**config.mk**
```make
export PLATFORM = ihp-sg13g2
export DESIGN_NAME = mux_2to1_stream_arb
export DESIGN_NICKNAME = d
export VERILOG_FILES = /design/src/rtl/mux_2to1_stream_arb.sv
export SDC_FILE = /design/constraint.sdc
export NUM_CORES = 1
export LEC_CHECK = 0
export ABC_AREA = 1
export BUFFER_PORTS_ARGS = -buffer_cell sg13g2_buf_4
export CORE_UTILIZATION = 27
export CTS_CLUSTER_SIZE = 8
export DETAILED_ROUTE_END_ITERATION = 8
export PLACE_DENSITY = 0.46
export RECOVER_POWER = 50
export SLEW_MARGIN = 10
export SYNTH_ARGS = -nofsm -noshare
export SYNTH_HDL_FRONTEND = slang
export SYNTH_SLANG_ARGS = --single-unit
```
**constraint.sdc**
```tcl
create_clock -name clk -period 1.3 [get_ports clk]
set_input_delay 0.26 -clock clk [delete_from_list [all_inputs] [get_ports clk]]
set_output_delay 0.26 -clock clk [all_outputs]
set_load 0.05 [all_outputs]
```
**src/rtl/mux_2to1_stream_arb.sv**
```systemverilog
// Two-source valid/ready merge with round-robin grant and a registered output slice.
// Define MUX2_PKT_LOCK_EN to hold the grant on one source until its packet ends.
module mux_2to1_stream_arb #(
  parameter int DW = 8
) (
  input  logic          clk,
  input  logic          rst,
  input  logic          en,
  input  logic          in0_valid,
  input  logic [DW-1:0] in0_data,
  input  logic          in0_last,
  output logic          in0_ready,
  input  logic          in1_valid,
  input  logic [DW-1:0] in1_data,
  input  logic          in1_last,
  output logic          in1_ready,
  output logic          out_valid,
  output logic [DW-1:0] out_data,
  output logic          out_last,
  output logic          out_src,
  input  logic          out_ready
);

  logic space;
  logic load;
  logic rr;
  logic grant;
  logic gvalid;
  logic glast;
  logic lg_upd;
  logic last_grant;

  assign space  = ~out_valid | out_ready;
  assign rr     = (in0_valid & in1_valid) ? ~last_grant
                                          : in1_valid;
  assign gvalid = grant ? in1_valid : in0_valid;
  assign glast  = grant ? in1_last : in0_last;
  assign load   = en & space & gvalid;

  assign in0_ready = load & ~grant;
  assign in1_ready = load & grant;

`ifdef MUX2_PKT_LOCK_EN
  typedef enum logic [1:0] {
    ARB,
    LOCK0,
    LOCK1
  } state_t;

  state_t state;
  state_t state_nx;

  always_ff @(posedge clk) begin
    if (rst) state <= ARB;
    else     state <= state_nx;
  end

  // A locked source keeps the grant even while it is idle.
  always_comb begin
    state_nx = state;
    grant    = rr;
    unique case (1'b1)
      state == LOCK0: grant = 1'b0;
      state == LOCK1: grant = 1'b1;
      default:        grant = rr;
    endcase
    if (load) begin
      if (glast)      state_nx = ARB;
      else if (grant) state_nx = LOCK1;
      else            state_nx = LOCK0;
    end
  end

  assign lg_upd = load & glast;
`else
  assign grant  = rr;
  assign lg_upd = load;
`endif

  always_ff @(posedge clk) begin
    if (rst) begin
      out_valid  <= 1'b0;
      out_data   <= '0;
      out_last   <= 1'b0;
      out_src    <= 1'b0;
      last_grant <= 1'b1;
    end else begin
      if (load) begin
        out_valid <= 1'b1;
        out_data  <= grant ? in1_data : in0_data;
        out_last  <= glast;
        out_src   <= grant;
      end else if (out_ready) begin
        out_valid <= 1'b0;
      end
      if (lg_upd) last_grant <= grant;
    end
  end

endmodule

```
Yosys cells after proc, flatten, opt, wreduce, memory -nomap -nowiden

Index checks and enable logic that the tools add are counted.

Mux-type cells: 6
Bitwise operators: 9
Reduce and logical (&&, ||, !) cells: 1

Operators with widths:

| kind               | number |
|---|---|
| $mux W8            | 1 |
| $and A1 B1 Y1      | 5 |
| $mux W1            | 5 |
| $not A1 Y1         | 3 |
| $reduce_bool A2 Y1 | 1 |
| $or A1 B1 Y1       | 1 |

Register bits after elaboration: 12
Output and inout port bits: 13
Word-level logic and storage cells: 21

Logic depth before layout (Yosys ltp)

Gate-level depths: netlist (run 1).

Depth in word-level cells: 5
Gate-level depth with buffers: 7

Worst setup path before layout (run 1)

Ideal clock, no wire load.

Kind: register -> output
From: register out_valid
To: output port in0_ready
Data arrival time: 0.952 ns
Path slack: 0.088 ns
Stages on the path, launching flop included: 5
Buffers on the path: 1
Cells stage by stage: dfrbpq_1 > nand2_2 > nand3_1 > buf_4 > nor2_1

Cells in the longest elaborated chain, start to end: 5

RTL lines:

| what                       | RTL line | source |
|---|---|---|
| start: declaration         | 17       | `output logic out_valid,` |
| start signal: assignment   | 82       | `out_valid <= 1'b0;` |
| start signal: assignment   | 89       | `out_valid <= 1'b1;` |
| start signal: assignment   | 94       | `out_valid <= 1'b0;` |
| $not A1 Y1                 | 33       | `assign space = ~out_valid \| out_ready;` |
| $or A1 B1 Y1               | 33       |  |
| $and A1 B1 Y1 (2 in a row) | 38       | `assign load = en & space & gvalid;` |
| $and A1 B1 Y1              | 40       | `assign in0_ready = load & ~grant;` |
| end: declaration           | 12       | `output logic in0_ready,` |

Every way passes these cells.

Final worst setup path (run 1)

From: register last_grant
To: output port in1_ready

Cells in the longest elaborated chain, start to end: 5

RTL lines:

| what                     | RTL line | source |
|---|---|---|
| start: declaration       | 31       | `logic last_grant;` |
| start signal: assignment | 96       | `if (lg_upd) last_grant <= grant;` |
| $not A1 Y1 *             | 34       | `assign rr = (in0_valid & in1_valid) ? ~last_grant` |
| $mux W1 *                | 34       |  |
| $mux W1                  | 36       | `assign gvalid = grant ? in1_valid : in0_valid;` |
| $and A1 B1 Y1            | 38       |  |
| $and A1 B1 Y1 *          | 41       | `assign in1_ready = load & grant;` |
| end: declaration         | 16       | `output logic in1_ready,` |

Mark *: on every way between the ends. The rest lies on a longest branch, timed or not.

==> results of run 1 <==
through the flow:
stage | std cells | power [uW] | util [%]
final | 161 | 899 | 40.1
after global routing | 161 | 950 | 40.1
after CTS | 161 | 936 | 41.8
after detailed placement | 158 | 764 | 40.9
after global placement | 158 | 763 | 40.9
after floorplan | 118 | 671 | -
layout by cell type (no fill, tap or decap), drive strengths merged:
cell type	synthesis	routed
a21oi	2	2
buf	2	45
dfrbpq	12	12
inv	15	15
nand2	52	52
nand2b	1	1
nand3	2	2
nor2	10	10
nor2b	10	10
tiehi	1	12
registers in the layout (all words and copies together), names as in the netlist:
name / flops
out_src: 1
out_last: 1
last_grant: 1
out_valid: 1
out_data: 8
area by class of cell:
class,count,share of cell area [%]
Multi-Input combinational cell,77,31.8
Sequential cell,12,31.0
Timing Repair Buffer,42,25.6
Inverter,15,4.68
Tie cell,12,4.59
Clock buffer,3,2.29
cell families (layout without fill, tap and decap cells):
kind of cell    count (synthesis)  after routing  share of synthesized area (%)
simple gates                   75             75                           44.3
buf+inv                        17             60                           9.55
flops                          12             12                           44.2
compound gates                  2              2                           1.36
other cells                     1             12                          0.546
layer usage:
metal   wire length, um  part of all wire (%)  vias to the layer above  global-route usage (%)
Metal5                0                     0                        -                       0
Metal2             1840                    61                      285                    11.4
Metal1                -                     -                      417                       -
Metal3             1150                    38                        2                    5.52
Metal4                2                 0.067                        0                       0
critical path: cells and delay by family, from the launching register on:
family | cells | cell delay (ps)
AND/OR/NAND/NOR | 3 | 250
buffers and inverters | 3 | 250
flip-flops | 1 | 190
power by group:
group / internal (uW) / total [uW] / switching, uW
Sequential: 530 / 538 / 7.97
Clock: 85.0 / 164 / 78.8
Combinational: 79.6 / 197 / 117
path summary, 6_finish.rpt:
path	depth (start not counted)	from	slack, ps	endpoint
worst max register to register	7	last_grant	430	out_data[5]
worst max-delay path	6	last_grant	180	in1_ready
worst min-delay path	2	rst	220	out_valid
worst min register to register	2	out_src	320	out_src
==> results.toml, run 1 <==
[logic_synthesis]
synth.most_common_cell = "sg13g2_nand2_1"
ys_warn_count = 1
mappedNetlistArea_mm2 = 0.00133
post_synth_inst_count = 107
synth_cell_type_count = 14
synth.area.top_cells = "sg13g2_dfrbpq_1, sg13g2_nand2_1, sg13g2_nor2b_1"
synth.cells.most_frequent = "sg13g2_nand2_1, sg13g2_dfrbpq_1, sg13g2_inv_1"
ys_ff_latch = 12
synth_area_per_cell_um2 = 12.4
post-synth-top-area-cell = "sg13g2_dfrbpq_1"
netlist.area_leader.share_pct = 44.2
primary_flip_flop_cell_chosen_by_synthesis_mapping = "sg13g2_dfrbpq_1"
synth_seq_area_share_pct = 44.2

[floorplanning]
design.die.area_mm2 = 0.0111
initial_core_utilization_pct = 28.1
io_pins = 37
fp-row-count = 18
die_height_um = 105
num_tap_cells = 0
coreArea_mm2 = 0.00474
die-width_um = 105

[sta]
report.final.hold_viol_count = 0
finalMaxSlewViolations = 0
setup_slack_ps = 175
fmaxAchievable_mhz = 889
worst_pin_slew_ps = 228
setup_total_negative_slack_ps = 0
rsz0062_at_grt = "false"
final.hold.worst_slack_ps = 221
fin_crit_ps = 1120
fin_skew_ps = 1.33
min_period_over_period_pct = 86.5
number_of_setup_violations_in_the_final_report = 0
max_fanout_violation_count = 0
timing.slew.headroom_pct = 90.9

[placed_design]
dpl_cell_area_mm2 = 0.00194
gp_congestion = 0.501
port_buffers = 36
detailed_place_hpwl_um = 2630
dp_slack_ps = 212

[route]
detail_route.wl_per_cell_um = 18.6
antenna_left = 0
vias = 704
dr.pass1.iters = 2
viasPerCell = 4.37
wl_um = 2990
drt_drc_violations_left = 0
drt_first_iter_violations = 34

[finish]
fin_area_mm2 = 0.00190
final_nets = 187
post_route_cells_drive_above_1_share_pct = 23.0
synthToLayoutAreaGrowth_pct = 42.7
final-seq-area_um2 = 588
n_antenna_cell = 0
fillerInstances = 342
multiInputGateArea_um2 = 604

[worst_setup_path]
timing.critical_path.to_type = "output port"
worst-path-max-fanout = 7
critical_path.startpoint_type = "register"
critPathRequiredTime_ps = 1040
worst_path_max_delay_cell = "sg13g2_dfrbpq_1"
worstPathCellList = "nand2_1 > nand2_2 > inv_2 > nand2b_1 > inv_1 > buf_4"
critPathMaxStageDelay_ps = 190
arrival_ps = 860
path_class = "reg -> out"

[pwr]
peakVddDrop_uv = 2820
total_leakage_power_uw = 0.181
power-per-cell-area_mw_per_mm2 = 474

[global_routing]
antenna_found_initial = 0
global_route_wire_length_before_repair_um = 4810
global_route.usage.total_pct = 4.03
grt_remaining_overflow = 0
grt_start_max_net_pins = 8
grt_pass1_vias = 789

[clock_network]
postCtsSetupRepairBufs = 0
tritoncts_buffer_count = 3
tritoncts = "done"
htree_levels = 1
hold_buffers = 0
cts_resized = 0
clock_path_buffers = 2
worst_skew_pair.late_latency_ps = 170
clock_transition_at_the_register_clock_pins_on_the_worst_setup_and_hold_paths_after_cts_ps = 50
root_driver = "sg13g2_buf_4"
cts_sinks = 12

[status]
run_status = "completed"

[job]
max_cap_viol_count = 0

[hold_path]
min_path_type = "in -> reg"
No activity file was read; power rests on OpenSTA's default activity.
==> inputs of run 2 (changes only) <==
--- a/config.mk
+++ b/config.mk
@@ -12,6 +12,7 @@
 export DETAILED_ROUTE_END_ITERATION = 8
 export PLACE_DENSITY = 0.46
 export RECOVER_POWER = 50
+export REMOVE_ABC_BUFFERS = 1
 export SLEW_MARGIN = 10
 export SYNTH_ARGS = -nofsm -noshare
 export SYNTH_HDL_FRONTEND = slang
==> run 2 against run 1 <==
  * Sequential power about the same
  * Highest routed layer unchanged
  * Largest power group unchanged
  * Via count decreased by 0.28%
  * Register-to-register slack about the same
  * Largest cell class unchanged
  * Die area unchanged
==> results.toml, run 2 (same netlist as run 1, synthesis figures left out) <==
[finish]
synthToLayoutAreaGrowth_pct = 42.7
fillerInstances = 333
fin_util_pct = 40.1
n_antenna_cell = 0
final_nets = 187
multiInputGateArea_um2 = 604
stdcell_count = 161
largest-register = "out_data"
final_common_cell = "sg13g2_nand2_1"
layout_common_cells = "sg13g2_nand2_1, sg13g2_buf_4, sg13g2_buf_1"
post_route_cells_drive_above_1_share_pct = 23.0
final-seq-area_um2 = 588
fin_area_mm2 = 0.00190
largest_register_ffs = 8

[pwr]
internal-power_uw = 695
total_switching_power_uw = 201
power.share.clock_pct = 18.0
p_sw_share_pct = 22.5
power.share.combinational_pct = 21.9
seq_power_share_pct = 60.1
peakVddDrop_uv = 2430
total_leakage_power_uw = 0.182
power-per-cell-area_mw_per_mm2 = 472
p_total_uw = 896

[route]
dr.pass1.iters = 4
wl_um = 2990
antenna_left = 0
detail_route.wl_per_cell_um = 18.6
drt_drc_violations_left = 0
metal2_length_um = 1700
viasPerCell = 4.36
wl_metal4_um = 18
wl_metal3_um = 1270
drt_first_iter_violations = 19
vias = 702

[placed_design]
port_buffers = 36
placed_cells = 158
detailed_place_hpwl_um = 2600
dpl_cell_area_mm2 = 0.00194
dp_slack_ps = 234
gp_congestion = 0.488

[floorplanning]
fp-row-count = 18
initial_core_utilization_pct = 28.1
io_pins = 37
coreArea_mm2 = 0.00474
die_height_um = 105
die-width_um = 105
design.die.area_mm2 = 0.0111
num_tap_cells = 0

[sta]
number_of_setup_violations_in_the_final_report = 0
fmaxAchievable_mhz = 917
min_period_over_period_pct = 83.9
finalMaxSlewViolations = 0
worst_pin_slew_ps = 223
fin_crit_ps = 1090
max_fanout_violation_count = 0
timing.slew.headroom_pct = 91.1
rsz0062_at_grt = "false"
report.final.hold_viol_count = 0
setup_slack_ps = 209
fin_skew_ps = 0.397

[worst_setup_path]
path_depth = 6
arrival_ps = 830
critPathMaxStageDelay_ps = 190
crit_family = "simple AND/OR/NAND/NOR gates"
rr_worst_depth = 7
critical_path.startpoint_type = "register"
worst-path-max-fanout = 6
critPathRequiredTime_ps = 1040
worst_path_max_delay_cell = "sg13g2_dfrbpq_1"
worstPathBufferInverterCount = 3
worstPathCellList = "nand2_1 > nand2_2 > inv_2 > nand2b_1 > inv_1 > buf_4"
path_class = "reg -> out"
timing.critical_path.to_type = "output port"

[global_routing]
grt_start_max_net_pins = 9
global_route_wire_length_before_repair_um = 4840
grt_pass1_vias = 790
grt_remaining_overflow = 0
antenna_found_initial = 0
global_route.usage.total_pct = 4.05

[clock_network]
hold_buffers = 0
worst_skew_pair.late_latency_ps = 170
postCtsSetupRepairBufs = 0
cts_sinks = 12
tritoncts_buffer_count = 3
htree_levels = 1
cts_resized = 0
root_driver = "sg13g2_buf_4"
clock_path_buffers = 2
tritoncts = "done"
clock_transition_at_the_register_clock_pins_on_the_worst_setup_and_hold_paths_after_cts_ps = 40

[status]
run_status = "completed"

[hold_path]
min_path_type = "in -> reg"
min_delay_path_depth = 2

[job]
max_cap_viol_count = 0
run 2: area by class of cell:
type | count | area share, %
Tie cell | 12 | 4.59
Multi-Input combinational cell | 77 | 31.8
Clock buffer | 3 | 2.29
Inverter | 15 | 4.68
Timing Repair Buffer | 42 | 25.6
Sequential cell | 12 | 31.0
run 2: routing by layer:
layer	vias to the layer above	share of wire, %	track usage, %
Metal1	417	-	-
Metal5	-	0	0
Metal4	0	0.60	0
Metal3	2	43	6.29
Metal2	283	57	10.5
run 2: metrics by stage:
stage / hold slack (ps) / setup TNS, ps
2_1_floorplan: 286 / -106
3_3_place_gp: 305 / 0
3_5_place_dp: 296 / 0
4_1_cts: 216 / 0
5_1_grt: 223 / 0
6_report: 221 / 0
run 2: final timing paths:
| check | startpoint | end | slack, ps |
|---|---|---|---|
| max | last_grant | in1_ready | 210 |
| min | rst | out_src | 220 |
| max reg2reg | last_grant | out_data[1] | 420 |
| min reg2reg | out_src | out_src | 300 |
run 2: power by group through the flow:
stage                     clock network [uW]  logic (uW)  registers, uW
after global routing                     183         219            540
after global placement                     0         218            546
final                                    161         196            539
after CTS                                172         218            540
after floorplan                            0        77.3            587
after detailed placement                   0         217            547
==> inputs of run 3 (changes only) <==
--- a/config.mk
+++ b/config.mk
@@ -10,7 +10,7 @@
 export CORE_UTILIZATION = 27
 export CTS_CLUSTER_SIZE = 8
 export DETAILED_ROUTE_END_ITERATION = 8
-export PLACE_DENSITY = 0.46
+export PLACE_DENSITY = 0.47
 export RECOVER_POWER = 50
 export REMOVE_ABC_BUFFERS = 1
 export SLEW_MARGIN = 10
==> constraint.sdc (replaced) <==
create_clock -name clk -period 0.9 [get_ports clk]
set_input_delay 0.18 -clock clk [delete_from_list [all_inputs] [get_ports clk]]
set_output_delay 0.18 -clock clk [all_outputs]
set_load 0.05 [all_outputs]
==> run 3 against run 2 <==
  * Non-clock buffer count rose by 11
  * Via count rose by 5.4%
  * Utilization rose by 3.5 points
  * Sequential share of layout area fell by 2.3 points
  * Final area rose by 8.7%
  * Hold slack got worse by 80 ps
  * Combinational power rose by 64%
  * Critical path depth did not move
  * Sequential power rose by 45%
  * Highest routed layer is now Metal3
==> results.toml, run 3 (same netlist as run 1, synthesis figures left out) <==
[finish]
final_common_cell = "sg13g2_nand2_1"
largest_register_ffs = 8
layout_common_cells = "sg13g2_nand2_1, sg13g2_buf_4, sg13g2_buf_1"
largest-register = "out_data"
final_nets = 198
synthToLayoutAreaGrowth_pct = 55.1
post_route_cells_drive_above_1_share_pct = 30.8
n_antenna_cell = 0

[worst_setup_path]
timing.critical_path.to_type = "output port"
path_class = "reg -> out"
critical_path.startpoint_type = "register"
setup.reg_to_reg.worst_slack_ps = 90
r2r_start = "last_grant"
arrival_ps = 710
critPathRequiredTime_ps = 720
setup.worst_path.start = "last_grant"
worst-path-max-fanout = 3

[floorplanning]
design.die.area_mm2 = 0.0111
fp-row-count = 18
io_pins = 37
die_height_um = 105
initial_core_utilization_pct = 28.1
num_tap_cells = 0
die-width_um = 105
coreArea_mm2 = 0.00474

[sta]
max_fanout_violation_count = 0
min_period_over_period_pct = 99.2
report.final.hold_viol_count = 0
number_of_setup_violations_in_the_final_report = 0
fmaxAchievable_mhz = 1120
worst_pin_slew_ps = 224
finalMaxSlewViolations = 0
final.hold.worst_slack_ps = 142
rsz0062_at_grt = "true"
setup_slack_ps = 7.64
fin_skew_ps = 5.32
timing.slew.headroom_pct = 91.1
fin_crit_ps = 892

[clock_network]
tritoncts = "done"
hold_buffers = 0
worst_skew_pair.late_latency_ps = 170
tritoncts_buffer_count = 3
htree_levels = 1
cts_sinks = 12
root_driver = "sg13g2_buf_4"
clock_path_buffers = 2
clock_transition_at_the_register_clock_pins_on_the_worst_setup_and_hold_paths_after_cts_ps = 40

[route]
detail_route.wl_per_cell_um = 18.3
vias = 740
antenna_left = 0
viasPerCell = 4.30
wl_um = 3150
drt_drc_violations_left = 0
drt_first_iter_violations = 24
dr.pass1.iters = 3

[pwr]
seq_power_share_pct = 58.2
power.share.combinational_pct = 24.0
power.share.clock_pct = 17.8
p_sw_share_pct = 22.9
total_switching_power_uw = 308
total_leakage_power_uw = 0.178
power-per-cell-area_mw_per_mm2 = 651
p_total_uw = 1340
internal-power_uw = 1040
peakVddDrop_uv = 7710

[placed_design]
detailed_place_hpwl_um = 2620
dp_slack_ps = 14.4
gp_congestion = 0.511
port_buffers = 36

[global_routing]
grt_remaining_overflow = 0
grt_pass1_vias = 834
global_route_wire_length_before_repair_um = 5280
grt_start_max_net_pins = 9
antenna_found_initial = 0
global_route.usage.total_pct = 4.50

[status]
run_status = "completed"

[hold_path]
min_path_type = "in -> reg"
hold_start = "rst"

[job]
max_cap_viol_count = 0
[run 3: layout make-up]
type	count	area [um2]
tie cells	12	87.1
multi-input cells	77	619
repair buffers	53	628
clock buffers	3	43.5
flip-flops and latches	12	591
fillers	307	2670
inverters	15	94.3
[run 3: metal layers]
metal   track usage [%]  vias up  wire length (um)
Metal1                -      441                 -
Metal2             11.8      299              1880
Metal3             6.85        0              1270
Metal4                0        0                 0
Metal5                0        -                 0
[run 3: per-stage QoR]
step | instances | util, % | TNS [ps] | area [um2]
after floorplan | 116 | - | -1240 | 1370
after global routing | 172 | 43.6 | -141 | 2060
after detailed placement | 161 | 41.5 | 0 | 1960
after global placement | 161 | 41.5 | 0 | 1960
final | 172 | 43.6 | 0 | 2060
after CTS | 171 | 44.3 | 0 | 2100
[run 3: power by group through the flow]
stage	combinational, uW	clock (uW)	sequential (uW)
5_1_grt	357	288	783
2_1_floorplan	112	0	848
6_report	322	240	781
4_1_cts	338	255	783
3_3_place_gp	319	0	790
3_5_place_dp	318	0	790
[run 3: worst max-delay path: stages (launching register included)]
cell,delay [ps]
sg13g2_dfrbpq_2,190
sg13g2_nand2_2,40
sg13g2_nand2_2,70
sg13g2_inv_4,40
sg13g2_nand2b_1,80
sg13g2_inv_2,40
sg13g2_buf_8,80
[run 3: final timing paths]
check / endpoint / cells after the start
worst max-delay path: in1_ready / 6
worst min-delay path: out_valid / 2
worst max register to register: out_src / 8
worst min register to register: out_src / 2
[run 3: what timing repair did]
action,CTS,global route
resized for setup,9,6
pin swaps,3,0
setup buffers,7,1
endpoints found under the setup margin,2,12
